$ cat config.mk
export PLATFORM = ihp-sg13g2
export DESIGN_NAME = neopix_rx
export DESIGN_NICKNAME = d
export VERILOG_FILES = /design/src/rtl/neopix_rx.sv
export SDC_FILE = /design/constraint.sdc
export NUM_CORES = 1
export LEC_CHECK = 0
export BUFFER_PORTS_ARGS = -buffer_cell sg13g2_buf_2
export CAP_MARGIN = 40
export CORE_AREA = 24 24 147 211
export DETAILED_ROUTE_END_ITERATION = 8
export DIE_AREA = 0 0 171 235
export PLACE_DENSITY = 0.52
export RECOVER_POWER = 25
export SLEW_MARGIN = 40
export SYNTH_ARGS = -nofsm -noshare
export SYNTH_HDL_FRONTEND = slang
export SYNTH_SLANG_ARGS = --single-unit
$ cat constraint.sdc
create_clock -name CLK -period 3.4 [get_ports CLK]
set_input_delay 0.51 -clock CLK [delete_from_list [all_inputs] [get_ports CLK]]
set_output_delay 0.51 -clock CLK [all_outputs]
set_load 0.02 [all_outputs]
$ cat src/rtl/neopix_rx.sv
// neopix_rx: WS2812 single-wire stream decoder.
// Measures high/low pulse widths on the synchronised DI line, recovers GRB
// bits MSB first, emits one 24-bit pixel per LED slot and a frame-end strobe.
// Optional statistics outputs (FRAME_PIXELS, FRAME_COUNT) are built only
// when the macro NEOPIX_RX_STATS_EN is defined.
module neopix_rx #(
  parameter int unsigned NUM_LEDS      = 256,
  parameter int unsigned BIT_THRESH    = 30,
  parameter int unsigned MAX_HIGH_CLKS = 75,
  parameter int unsigned RESET_CLKS    = 2500
) (
  input  logic                          CLK,
  input  logic                          RESET,
  input  logic                          DI,
  output logic [23:0]                   PIX_DATA,
  output logic                          PIX_VALID,
  output logic [$clog2(NUM_LEDS)-1:0]   PIX_INDEX,
  output logic                          FRAME_END,
  output logic                          ERROR
`ifdef NEOPIX_RX_STATS_EN
  ,
  output logic [$clog2(NUM_LEDS+1)-1:0] FRAME_PIXELS,
  output logic [15:0]                   FRAME_COUNT
`endif
);

  localparam int unsigned IDX_W  = $clog2(NUM_LEDS);
  localparam int unsigned HCNT_W = $clog2(MAX_HIGH_CLKS + 2);
  localparam int unsigned LCNT_W = $clog2(RESET_CLKS + 1);

  localparam logic [HCNT_W-1:0] HIGH_MAX  = HCNT_W'(MAX_HIGH_CLKS);
  localparam logic [HCNT_W-1:0] HIGH_SAT  = HCNT_W'(MAX_HIGH_CLKS + 1);
  localparam logic [HCNT_W-1:0] BIT_MIN   = HCNT_W'(BIT_THRESH);
  localparam logic [LCNT_W-1:0] LOW_SAT   = LCNT_W'(RESET_CLKS);
  localparam logic [IDX_W-1:0]  LAST_SLOT = IDX_W'(NUM_LEDS - 1);

  localparam logic [1:0] ST_SYNC = 2'd0;
  localparam logic [1:0] ST_IDLE = 2'd1;
  localparam logic [1:0] ST_HIGH = 2'd2;
  localparam logic [1:0] ST_LOW  = 2'd3;

  logic              sync1;
  logic              ds;
  logic              ds_prev;
  logic              rise;
  logic              fall;
  logic [1:0]        state;
  logic [HCNT_W-1:0] high_cnt;
  logic [HCNT_W-1:0] high_inc;
  logic [LCNT_W-1:0] low_cnt;
  logic [LCNT_W-1:0] low_inc;
  logic [4:0]        bit_cnt;
  logic [22:0]       shift_reg;
  logic [23:0]       shift_next;
  logic              bit_val;
  logic              too_long;
  logic              last_bit;
  logic              slots_full;
  logic              frame_start;
  logic              frame_done;
  logic              emit;

  // Two-flop synchroniser for DI plus one delayed copy for edge detection.
  always_ff @(posedge CLK) begin
    if (RESET) begin
      sync1   <= 1'b0;
      ds      <= 1'b0;
      ds_prev <= 1'b0;
    end else begin
      sync1   <= DI;
      ds      <= sync1;
      ds_prev <= ds;
    end
  end

  // Edge detection, saturating counter increments and decode decisions.
  always_comb begin
    rise        = ds & ~ds_prev;
    fall        = ~ds & ds_prev;
    high_inc    = (high_cnt == HIGH_SAT) ? high_cnt : high_cnt + HCNT_W'(1);
    low_inc     = (low_cnt == LOW_SAT) ? low_cnt : low_cnt + LCNT_W'(1);
    bit_val     = (high_cnt >= BIT_MIN);
    shift_next  = {shift_reg, bit_val};
    too_long    = (high_cnt > HIGH_MAX);
    last_bit    = (bit_cnt == 5'd23);
    frame_start = (state == ST_IDLE) && rise;
    frame_done  = (state == ST_LOW) && !rise && (low_inc == LOW_SAT);
    // the malformed-pulse check outranks a falling edge in the same cycle
    emit        = (state == ST_HIGH) && !too_long && fall && last_bit && !slots_full;
  end

  // Decoder state machine: pulse measurement, bit assembly, pixel/frame strobes.
  always_ff @(posedge CLK) begin
    if (RESET) begin
      state      <= ST_SYNC;
      high_cnt   <= '0;
      low_cnt    <= '0;
      bit_cnt    <= '0;
      shift_reg  <= '0;
      slots_full <= 1'b0;
      PIX_DATA   <= '0;
      PIX_VALID  <= 1'b0;
      PIX_INDEX  <= '0;
      FRAME_END  <= 1'b0;
      ERROR      <= 1'b0;
    end else begin
      PIX_VALID <= emit;
      FRAME_END <= frame_done;
      // index advances the cycle after each strobe but holds on the last slot
      if (PIX_VALID && (PIX_INDEX != LAST_SLOT)) begin
        PIX_INDEX <= PIX_INDEX + IDX_W'(1);
      end
      case (state)
        ST_SYNC: begin
          if (ds) begin
            low_cnt <= '0;
          end else if (low_inc == LOW_SAT) begin
            low_cnt <= '0;
            state   <= ST_IDLE;
          end else begin
            low_cnt <= low_inc;
          end
        end
        ST_IDLE: begin
          if (frame_start) begin
            state      <= ST_HIGH;
            high_cnt   <= HCNT_W'(1);
            bit_cnt    <= '0;
            PIX_INDEX  <= '0;
            slots_full <= 1'b0;
          end
        end
        ST_HIGH: begin
          if (too_long) begin
            ERROR   <= 1'b1;
            low_cnt <= '0;
            state   <= ST_SYNC;
          end else if (fall) begin
            shift_reg <= shift_next[22:0];
            low_cnt   <= LCNT_W'(1);
            state     <= ST_LOW;
            if (last_bit) begin
              bit_cnt <= '0;
              if (slots_full) begin
                ERROR <= 1'b1;
              end else begin
                PIX_DATA <= shift_next;
                if (PIX_INDEX == LAST_SLOT) begin
                  slots_full <= 1'b1;
                end
              end
            end else begin
              bit_cnt <= bit_cnt + 5'd1;
            end
          end else begin
            high_cnt <= high_inc;
          end
        end
        ST_LOW: begin
          if (rise) begin
            high_cnt <= HCNT_W'(1);
            state    <= ST_HIGH;
          end else if (frame_done) begin
            if (bit_cnt != 5'd0) begin
              ERROR <= 1'b1;
            end
            low_cnt <= '0;
            state   <= ST_IDLE;
          end else begin
            low_cnt <= low_inc;
          end
        end
        default: state <= ST_SYNC;
      endcase
    end
  end

`ifdef NEOPIX_RX_STATS_EN
  logic [$clog2(NUM_LEDS+1)-1:0] pix_count;

  // Per-frame pixel tally and wrapping frame counter, latched at frame end.
  always_ff @(posedge CLK) begin
    if (RESET) begin
      pix_count    <= '0;
      FRAME_PIXELS <= '0;
      FRAME_COUNT  <= '0;
    end else begin
      if (frame_start) begin
        pix_count <= '0;
      end else if (emit) begin
        pix_count <= pix_count + 1'b1;
      end
      if (frame_done) begin
        FRAME_PIXELS <= pix_count;
        FRAME_COUNT  <= FRAME_COUNT + 16'd1;
      end
    end
  end
`else
  // statistics outputs and their counters are not built in this configuration
`endif

endmodule
==> flow_summary.ini, run 1 <==
[run_status]
status = finished with violations
violations = fanout limit

[clocking]
clk_path_buf_depth = 2
clock_latency_ps = 290
root_buffer = buf_8
cts-resized-gates = 0
numCtsBuffers = 17
cts_tree = built
cts_hold_buf = 0
numClockSinks = 88
cts_max_level = 4
cts_setup_buffers = 0
cts.reportedPaths.clkPinSlew_ps = 30

[grt]
grt_first_pass_wirelength_mm = 21.00
track_usage_pct = 4.545
grt_max_degree = 17
antenna_found_initial = 0
grt_overflow = 0
grt_pass1_vias = 3422

[pwr]
ir_drop_uv = 3521
p_per_area_nw_per_um2 = 263.5
leakagePower_nw = 839.3
power_w = 0.002480

[worst_setup_path]
worstPathArrival_ps = 1820
critPathKind = reg -> reg
critPathSlowestCell = nand3_1
rr_endpoint = PIX_DATA[9]
slowest_delay_ps = 230
r2r_slack_ps = 1750
critPathTopFamily = simple AND/OR/NAND/NOR gates
critPathMostFrequentCell = buf_1
rr_worst_depth = 8
rr_startpoint = ds_prev
start_kind = flip-flop
critPathRequiredTime_ps = 3570
path_cells = nor2b_1 > nand3_1 > nor3_2 > buf_1 > buf_1 > buf_1 > nand2_1 > a21oi_1
crit_buf_inv = 3
cp_max_fo = 8
worstSetupEndpointType = flip-flop

[route]
wl_mm = 12.96
metal2Wirelength_mm = 7.514
routed-wl-metal4_um = 364
vias_per_cell = 5.407
routedWlPerCell_um = 20.66
drcViolationCount = 0
wl_metal3_mm = 5.077
first_pass_iters = 4
drt_iter0_drc = 191
vias = 3390
antenna_left = 0

[timing]
slew_headroom_pct = 83.47
fin_worst_skew_ps = 4.498
period_needed_ps = 1647
period_share_pct = 48.46
drv_fanout = 1
finalSetupViolCount = 0
rsz0062_at_grt = no
max_freq_ghz = 0.6070
hold_violations = 0
slew_viol_final = 0
tightest_slew_ps = 414.4
fin_tns_setup_ps = 0

[floorplan]
fp.dieW_um = 171
start_util_pct = 34.68
rows = 48
die_y_um = 235
nWellTaps = 0
core_area_um2 = 22300
die_area_um2 = 40190
ios = 38

[yosys]
netlist_instances = 474
yosysWarnings = 1
syn_area_um2 = 7731
synth_most_common_cell = nand2_1
syn_area_per_cell_um2 = 16.31
synth-seq-area-share_pct = 55.76
yosysTopAreaCell = dfrbpq_1
synth_area_leaders = dfrbpq_1 (56%), nand2_1 (11%), a21oi_1 (8.0%)
synth_commonest_cells = nand2_1 (113), dfrbpq_1 (88), a21oi_1 (68)
ys_seq_elements = 88
yosysUniqueCellTypes = 32
synth_ff_type = dfrbpq_1
synth_top_area_share_pct = 55.76

[placed_design]
gp_congestion = 0.4753
dp_cells = 602
io_buffers = 37
dp.final_hpwl_mm = 9.928

[cells_and_area]
utilization_pct = 42.21
layout.nets = 624
diodes = 0
largest_reg_flops = 24
layout-drive-gt1-share_pct = 5.104
syn_to_final_growth_pct = 21.73
stdcell_count = 627
nFillCells = 1400

[min_path]
hold_path_startpoint = sync1
min_path_type = reg -> reg
whs_path_depth = 1
hold_end = ds

[flow_run]
max_cap_violations = 0
## metrics by stage
stage               cell area [um^2]  setup slack [ps]  hold WS (ps)
floorplan                       8363              2186         246.4
global route                    9411              1584         258.5
CTS                             9458              1710         256.4
finish                          9411              1753         255.1
detailed placement              8666              1724         247.8
global placement                8666              1792         249.6
## how the worst max path moves through the flow
| stage | startpoint | endpoint | slack [ps] | cells past startpoint |
|---|---|---|---|---|
| floorplan | low_cnt[1] | ERROR | 2190 | 6 |
| global placement | ds_prev | PIX_DATA[8] | 1790 | 8 |
| detailed placement | ds_prev | PIX_DATA[9] | 1720 | 8 |
| CTS | ds_prev | PIX_DATA[3] | 1710 | 8 |
| global route | high_cnt[5] | PIX_DATA[9] | 1580 | 9 |
| finish | ds_prev | PIX_DATA[9] | 1750 | 8 |
## worst register-to-register path, delay by kind of cell (launching register included)
kind                   cells  stage delay (ps)
and+or+nand+nor            4              700
buffers and inverters      3              570
DFF                        1              200
AOI/OAI and AO/OA          1               70
## metal layers
metal,vias up,part of all wire (%),global-route usage [%]
Metal5,-,0,0
Metal4,0,2.8,0
Metal3,63,39,6.417
Metal2,1452,58,12.39
Metal1,1875,-,-
## cells in the final DEF, fill, tap and decap left out, types with 3 or more instances in the layout
| master | instances |
|---|---|
| nand3_1 | 15 |
| and3_1 | 3 |
| nand2_1 | 113 |
| xor2_1 | 9 |
| nor3_1 | 10 |
| nand4_1 | 5 |
| nor2_1 | 42 |
| dfrbpq_1 | 88 |
| a21oi_1 | 68 |
| nand2b_1 | 8 |
| inv_1 | 20 |
| buf_1 | 53 |
| nand3b_1 | 6 |
| or2_1 | 6 |
| nor2b_1 | 9 |
| a21o_1 | 4 |
| a22oi_1 | 4 |
| and2_1 | 6 |
| or3_1 | 3 |
| xnor2_1 | 5 |
| and4_1 | 4 |
| o21ai_1 | 20 |
| buf_2 | 11 |
| tiehi | 88 |
| buf_16 | 16 |
| nor4_1 | 3 |
## layout make-up
type | count | area, um^2 | share of cell area (%)
Sequential cell | 88 | 4311 | 45.81
Timing Repair Buffer | 64 | 484.4 | 5.147
Clock buffer | 17 | 749.3 | 7.962
Inverter | 12 | 65.32 | 0.6940
Clock inverter | 8 | 43.55 | 0.4627
Tie cell | 88 | 638.7 | 6.786
Multi-Input combinational cell | 350 | 3119 | 33.14
## cell families after synthesis
family / Yosys count / synth area share (%)
and+or+nand+nor: 238 / 25.79
buffers and inverters: 35 / 3.802
DFF: 88 / 55.76
AOI/OAI and AO/OA: 98 / 11.92
other: 1 / 0.09388
xor gates and xnor gates: 14 / 2.629
## power by group
| group | total [W] | internal, W | switching [W] |
|---|---|---|---|
| clock | 0.00104 | 0.000710 | 0.000326 |
| sequential | 0.00141 | 0.00141 | 0.00000281 |
| combinational | 0.0000347 | 0.00000764 | 0.0000270 |
Power figures use the tool's default switching activity.
==> run 2, diff against run 1 <==
- ABC_AREA: not set -> 1
- CORE_AREA: 24 24 147 211 -> 24 24 145 207
- DIE_AREA: 0 0 171 235 -> 0 0 169 231
- PLACE_DENSITY: 0.52 -> 0.54
- clock period: 3.4 -> 1.45 ns (I/O delays scaled with it)
==> run 2 against run 1 <==
Compared with the run above: the flow still finishes with violations (fanout limit); setup slack worse by 1700 ps; non-clock buffer count up 44; total power rose to 2.6 times the previous value; critical path type unchanged.
==> flow_summary.ini, run 2 <==
[run_status]
violations = fanout limit
status = finished with violations

[route]
routed-wl-metal4_um = 216
first_pass_iters = 4
antenna_left = 0
drcViolationCount = 0
wl_mm = 13.28
metal2Wirelength_mm = 7.885
vias_per_cell = 5.123
routedWlPerCell_um = 19.42
wl_metal3_mm = 5.179
vias = 3504
drt_iter0_drc = 119

[grt]
grt_pass1_vias = 3621
track_usage_pct = 4.786
grt_max_degree = 17
grt_first_pass_wirelength_mm = 21.62
grt_overflow = 0
antenna_found_initial = 0

[clocking]
cts_max_level = 4
cts_tree = built
cts.reportedPaths.clkPinSlew_ps = 30
clock_latency_ps = 300
root_buffer = buf_8
numCtsBuffers = 17
clk_path_buf_depth = 2
numClockSinks = 88

[floorplan]
fp.dieW_um = 169
die_y_um = 231
nWellTaps = 0
core_area_um2 = 21490
die_area_um2 = 39040
start_util_pct = 34.79
rows = 47
ios = 38

[pwr]
power.switching_w = 0.001144
p_per_area_nw_per_um2 = 658.7
leakagePower_nw = 773.7
combPwrFrac_pct = 8.5
power_w = 0.006400
seq_power_share_pct = 53.5
clkPwrFrac_pct = 38.0
ir_drop_uv = 8800
p_int_w = 0.005255
netSwitchingFraction_pct = 17.88

[timing]
max_freq_ghz = 0.7075
fin_tns_setup_ps = 0
period_needed_ps = 1414
slew_viol_final = 0
rsz0062_at_grt = yes
fin_worst_skew_ps = 4.316
finalSetupViolCount = 0
slew_headroom_pct = 84.00
hold_violations = 0
drv_fanout = 1
hold_slack_ps = 77.41
period_share_pct = 97.48
tightest_slew_ps = 401.2
setup_slack_ps = 36.49

[min_path]
whs_path_depth = 2
hold_path_startpoint = DI
min_path_type = in -> reg
hold_end = sync1

[cells_and_area]
stdcell_count = 684
layout-drive-gt1-share_pct = 10.82
syn_to_final_growth_pct = 29.98
mostFrequentLayoutCells = tiehi (88), dfrbpq_1 (86), buf_1 (80)
layout_commonest_cell = tiehi
largest_reg_flops = 24
layout.nets = 681
diodes = 0

[worst_setup_path]
worstPathArrival_ps = 1580
critPathKind = reg -> reg
r2r_slack_ps = 40
rr_worst_depth = 14
worstSetupEndpointType = flip-flop
rr_startpoint = low_cnt[0]
rr_endpoint = low_cnt[7]
cp_max_fo = 5
critPathRequiredTime_ps = 1620
start_kind = flip-flop

[placed_design]
gp_congestion = 0.4890
post-place-ws_ps = -15.39
dp_cells = 652
dp.final_hpwl_mm = 10.33
io_buffers = 37

[yosys]
synth_most_common_cell = dfrbpq_1
synth_top_area_share_pct = 57.67
yosysUniqueCellTypes = 25
yosysTopAreaCell = dfrbpq_1
ys_seq_elements = 88
syn_area_per_cell_um2 = 15.51
synth_commonest_cells = dfrbpq_1 (88), inv_1 (75), a21oi_1 (58)
synth_ff_type = dfrbpq_1
synth-seq-area-share_pct = 57.67
syn_area_um2 = 7475
netlist_instances = 482
yosysWarnings = 1
synth_area_leaders = dfrbpq_1 (58%), a21oi_1 (7.0%), o21ai_1 (6.6%)

[flow_run]
max_cap_violations = 0
==> run 2: how the worst max path moves through the flow <==
stage	from	endpoint	cells past startpoint
3_3_place_gp	low_cnt[1]	low_cnt[11]	14
6_report	low_cnt[0]	low_cnt[7]	14
2_1_floorplan	low_cnt[1]	low_cnt[8]	11
4_1_cts	low_cnt[1]	low_cnt[7]	14
5_1_grt	low_cnt[2]	low_cnt[7]	14
3_5_place_dp	low_cnt[1]	low_cnt[11]	14
==> run 2: power groups by stage <==
stage / sequential [W] / clock (W) / combinational [W]
after global placement: 0.00345 / 0 / 0.000517
after floorplan: 0.00345 / 0 / 0.000329
final: 0.00342 / 0.00243 / 0.000545
after global routing: 0.00343 / 0.00259 / 0.000611
after CTS: 0.00342 / 0.00249 / 0.000522
after detailed placement: 0.00345 / 0 / 0.000517
==> run 2: timing repair <==
item	4_1_cts	5_1_grt
resized for setup	3	30
pin swaps	1	6
setup buffers	2	6
hold buffers	0	0
setup endpoints to repair	5	57
==> run 2: layout make-up <==
cell class	count	area, um^2
fillers	1342	11770
flip-flops and latches	88	4315
multi-input cells	300	2687
repair buffers	108	861.8
clock buffers	17	749.3
tie cells	88	638.7
inverters	75	420.9
clock inverters	8	43.55
==> run 2: kinds of logic after synthesis <==
| family | count (synthesis) | synth area share, % |
|---|---|---|
| XOR/XNOR | 5 | 0.9709 |
| buffers and inverters | 93 | 7.257 |
| AND/OR/NAND/NOR | 179 | 19.78 |
| other | 1 | 0.09709 |
| flip-flops | 88 | 57.67 |
| AO/OA/AOI/OAI | 116 | 14.22 |
==> run 2: critical path, stage by stage (launching register included) <==
cell and delay, ps:
dfrbpq_2 190, nand2_2 70, nor2_2 60, nand3_1 110
nor2_2 90, nand3_1 80, buf_4 100, nor2_2 70
nor2_1 50, nor2_2 80, nor2_2 60, nand3_1 40
buf_4 110, nand3_1 100, a21oi_2 80
==> run 2: per-layer routing <==
metal	share of wire [%]	global-route usage [%]	up-vias
Metal5	0	0	-
Metal4	1.6	0	0
Metal3	39	6.882	38
Metal2	59	12.88	1508
Metal1	-	-	1958
==> run 2: per-stage QoR <==
step / utilization, % / area [um^2]
floorplan: - / 8107
global placement: 40.93 / 8796
detailed placement: 40.93 / 8796
CTS: 44.75 / 9616
global route: 45.21 / 9716
finish: 45.21 / 9716
==> run 3, diff against run 2 <==
- CTS_BUF_LIST: not set -> sg13g2_buf_16
==> run 3 against run 2 <==
Compared with the run above: the run still ends with fanout limit unresolved; sequential share of layout area shrank 0.099 points; register-to-register slack hardly changed; sequential power hardly changed; sequential cell count is the same; fmax shrank 0.53%; global-route usage barely moved; largest cell class unchanged.
==> flow_summary.ini, run 3 (synthesis gave the netlist of run 2 again) <==
[floorplan]
core_area_um2 = 21490
nWellTaps = 0
rows = 47
die_y_um = 231
start_util_pct = 34.79
fp.dieW_um = 169
ios = 38
die_area_um2 = 39040

[grt]
grt_first_pass_wirelength_mm = 21.61
grt_max_degree = 17
track_usage_pct = 4.771
antenna_found_initial = 0
grt_overflow = 0
grt_pass1_vias = 3619

[cells_and_area]
layout.nets = 681
layout-drive-gt1-share_pct = 10.82
stdcell_area_um2 = 9738
stdcell_count = 684
seq_area_um2 = 4315
largest_reg_flops = 24
utilization_pct = 45.31
multi_input_comb_area_um2 = 2687
layout_commonest_cell = tiehi
mostFrequentLayoutCells = tiehi (88), dfrbpq_1 (86), inv_1 (79), buf_1 (79), a21oi_1 (56)
syn_to_final_growth_pct = 30.27
diodes = 0
nFillCells = 1336

[worst_setup_path]
worstPathArrival_ps = 1510
rr_startpoint = low_cnt[0]
crit_start = low_cnt[0]
r2r_slack_ps = 30
rr_worst_depth = 14
cp_max_fo = 5
critPathKind = reg -> reg
crit_end = low_cnt[7]
rr_endpoint = low_cnt[7]
start_kind = flip-flop
critPathRequiredTime_ps = 1540
worstSetupEndpointType = flip-flop

[timing]
tightest_slew_ps = 395.2
drv_fanout = 1
finalSetupViolCount = 0
hold_violations = 0
period_needed_ps = 1421
rsz0062_at_grt = yes
period_share_pct = 98.00
fin_worst_skew_ps = 7.307
max_freq_ghz = 0.7037
setup_slack_ps = 28.96
slew_viol_final = 0
slew_headroom_pct = 84.24

[clocking]
cts_tree = built
clock_latency_ps = 220
numCtsBuffers = 17
clk_path_buf_depth = 2
cts_hold_buf = 0
numClockSinks = 88
cts.reportedPaths.clkPinSlew_ps = 20
root_buffer = buf_16
cts_max_level = 4

[pwr]
ir_drop_uv = 8746
power.switching_w = 0.001141
leakagePower_nw = 773.7
p_per_area_nw_per_um2 = 661.5
combPwrFrac_pct = 8.5
power_w = 0.006442
netSwitchingFraction_pct = 17.71
seq_power_share_pct = 53.2
clkPwrFrac_pct = 38.4
p_int_w = 0.005300

[route]
routedWlPerCell_um = 19.44
routed-wl-metal4_um = 229
drcViolationCount = 0
antenna_left = 0
topRoutingLayerUsed = Metal4
wl_metal3_mm = 5.201
metal2Wirelength_mm = 7.869
wl_mm = 13.30
drt_iter0_drc = 143
first_pass_iters = 4
vias = 3531
vias_per_cell = 5.162

[run_status]
status = finished with violations
violations = fanout limit

[min_path]
min_path_type = in -> reg

[placed_design]
dp.final_hpwl_mm = 10.33
place_area_um2 = 8796
gp_congestion = 0.4890
post-place-ws_ps = -15.39
dp_cells = 652
io_buffers = 37

[flow_run]
max_cap_violations = 0
## run 3: cell count changes in the layout (fill, tap and decap cells not counted)
| cell | delta |
|---|---|
| buf_1 | -1 |
| inv_2 | -1 |
| buf_8 | -1 |
| buf_16 | +1 |
| buf_2 | +1 |
| inv_1 | +1 |
## run 3: worst min-delay path by stage
stage	slack, ps	endpoint	startpoint	cells after the start
2_1_floorplan	250	ds	sync1	1
3_3_place_gp	250	ds	sync1	1
3_5_place_dp	250	ds	sync1	1
4_1_cts	140	sync1	DI	2
5_1_grt	130	sync1	DI	2
6_report	160	sync1	DI	2
## run 3: critical path: stages, from the launching register on
cell      delay (ps)
dfrbpq_2         180
nand2_2           70
nor2_2            60
nand3_1          110
nor2_2            90
nand3_1           80
buf_4            100
nor2_2            70
nor2_1            50
nor2_2            80
nor2_2            60
nand3_1           40
buf_4            110
nand3_1          100
a21oi_2           80
## run 3: layout make-up
type	count	share of cell area [%]
Sequential cell	88	44.31
Multi-Input combinational cell	300	27.59
Timing Repair Buffer	108	8.869
Clock buffer	17	7.919
Tie cell	88	6.559
Inverter	75	4.304
Clock inverter	8	0.4472
## run 3: layer usage
| metal | vias up | global-route usage (%) |
|---|---|---|
| Metal5 | - | 0 |
| Metal4 | 0 | 0 |
| Metal3 | 43 | 6.802 |
| Metal2 | 1529 | 12.92 |
| Metal1 | 1959 | - |
## run 3: power groups by stage
stage / Combinational (W) / Clock [W] / Sequential, W
final: 0.000544 / 0.00247 / 0.00343
after CTS: 0.000522 / 0.00253 / 0.00342
after detailed placement: 0.000517 / 0 / 0.00345
after global placement: 0.000517 / 0 / 0.00345
after global routing: 0.000613 / 0.00262 / 0.00343
after floorplan: 0.000329 / 0 / 0.00345
## run 3: repair_timing
action | 4_1_cts | 5_1_grt
gates resized for setup | 3 | 29
setup buffers | 2 | 6
setup endpoints to repair | 5 | 57
pin swaps | 1 | 5
## run 3: metrics by stage
| stage | hold WS, ps | setup TNS [ps] |
|---|---|---|
| global placement | 252.2 | 0 |
| floorplan | 246.4 | 0 |
| detailed placement | 252.1 | -19.54 |
| finish | 157.5 | 0 |
| global route | 133.0 | -809.1 |
| CTS | 135.8 | 0 |
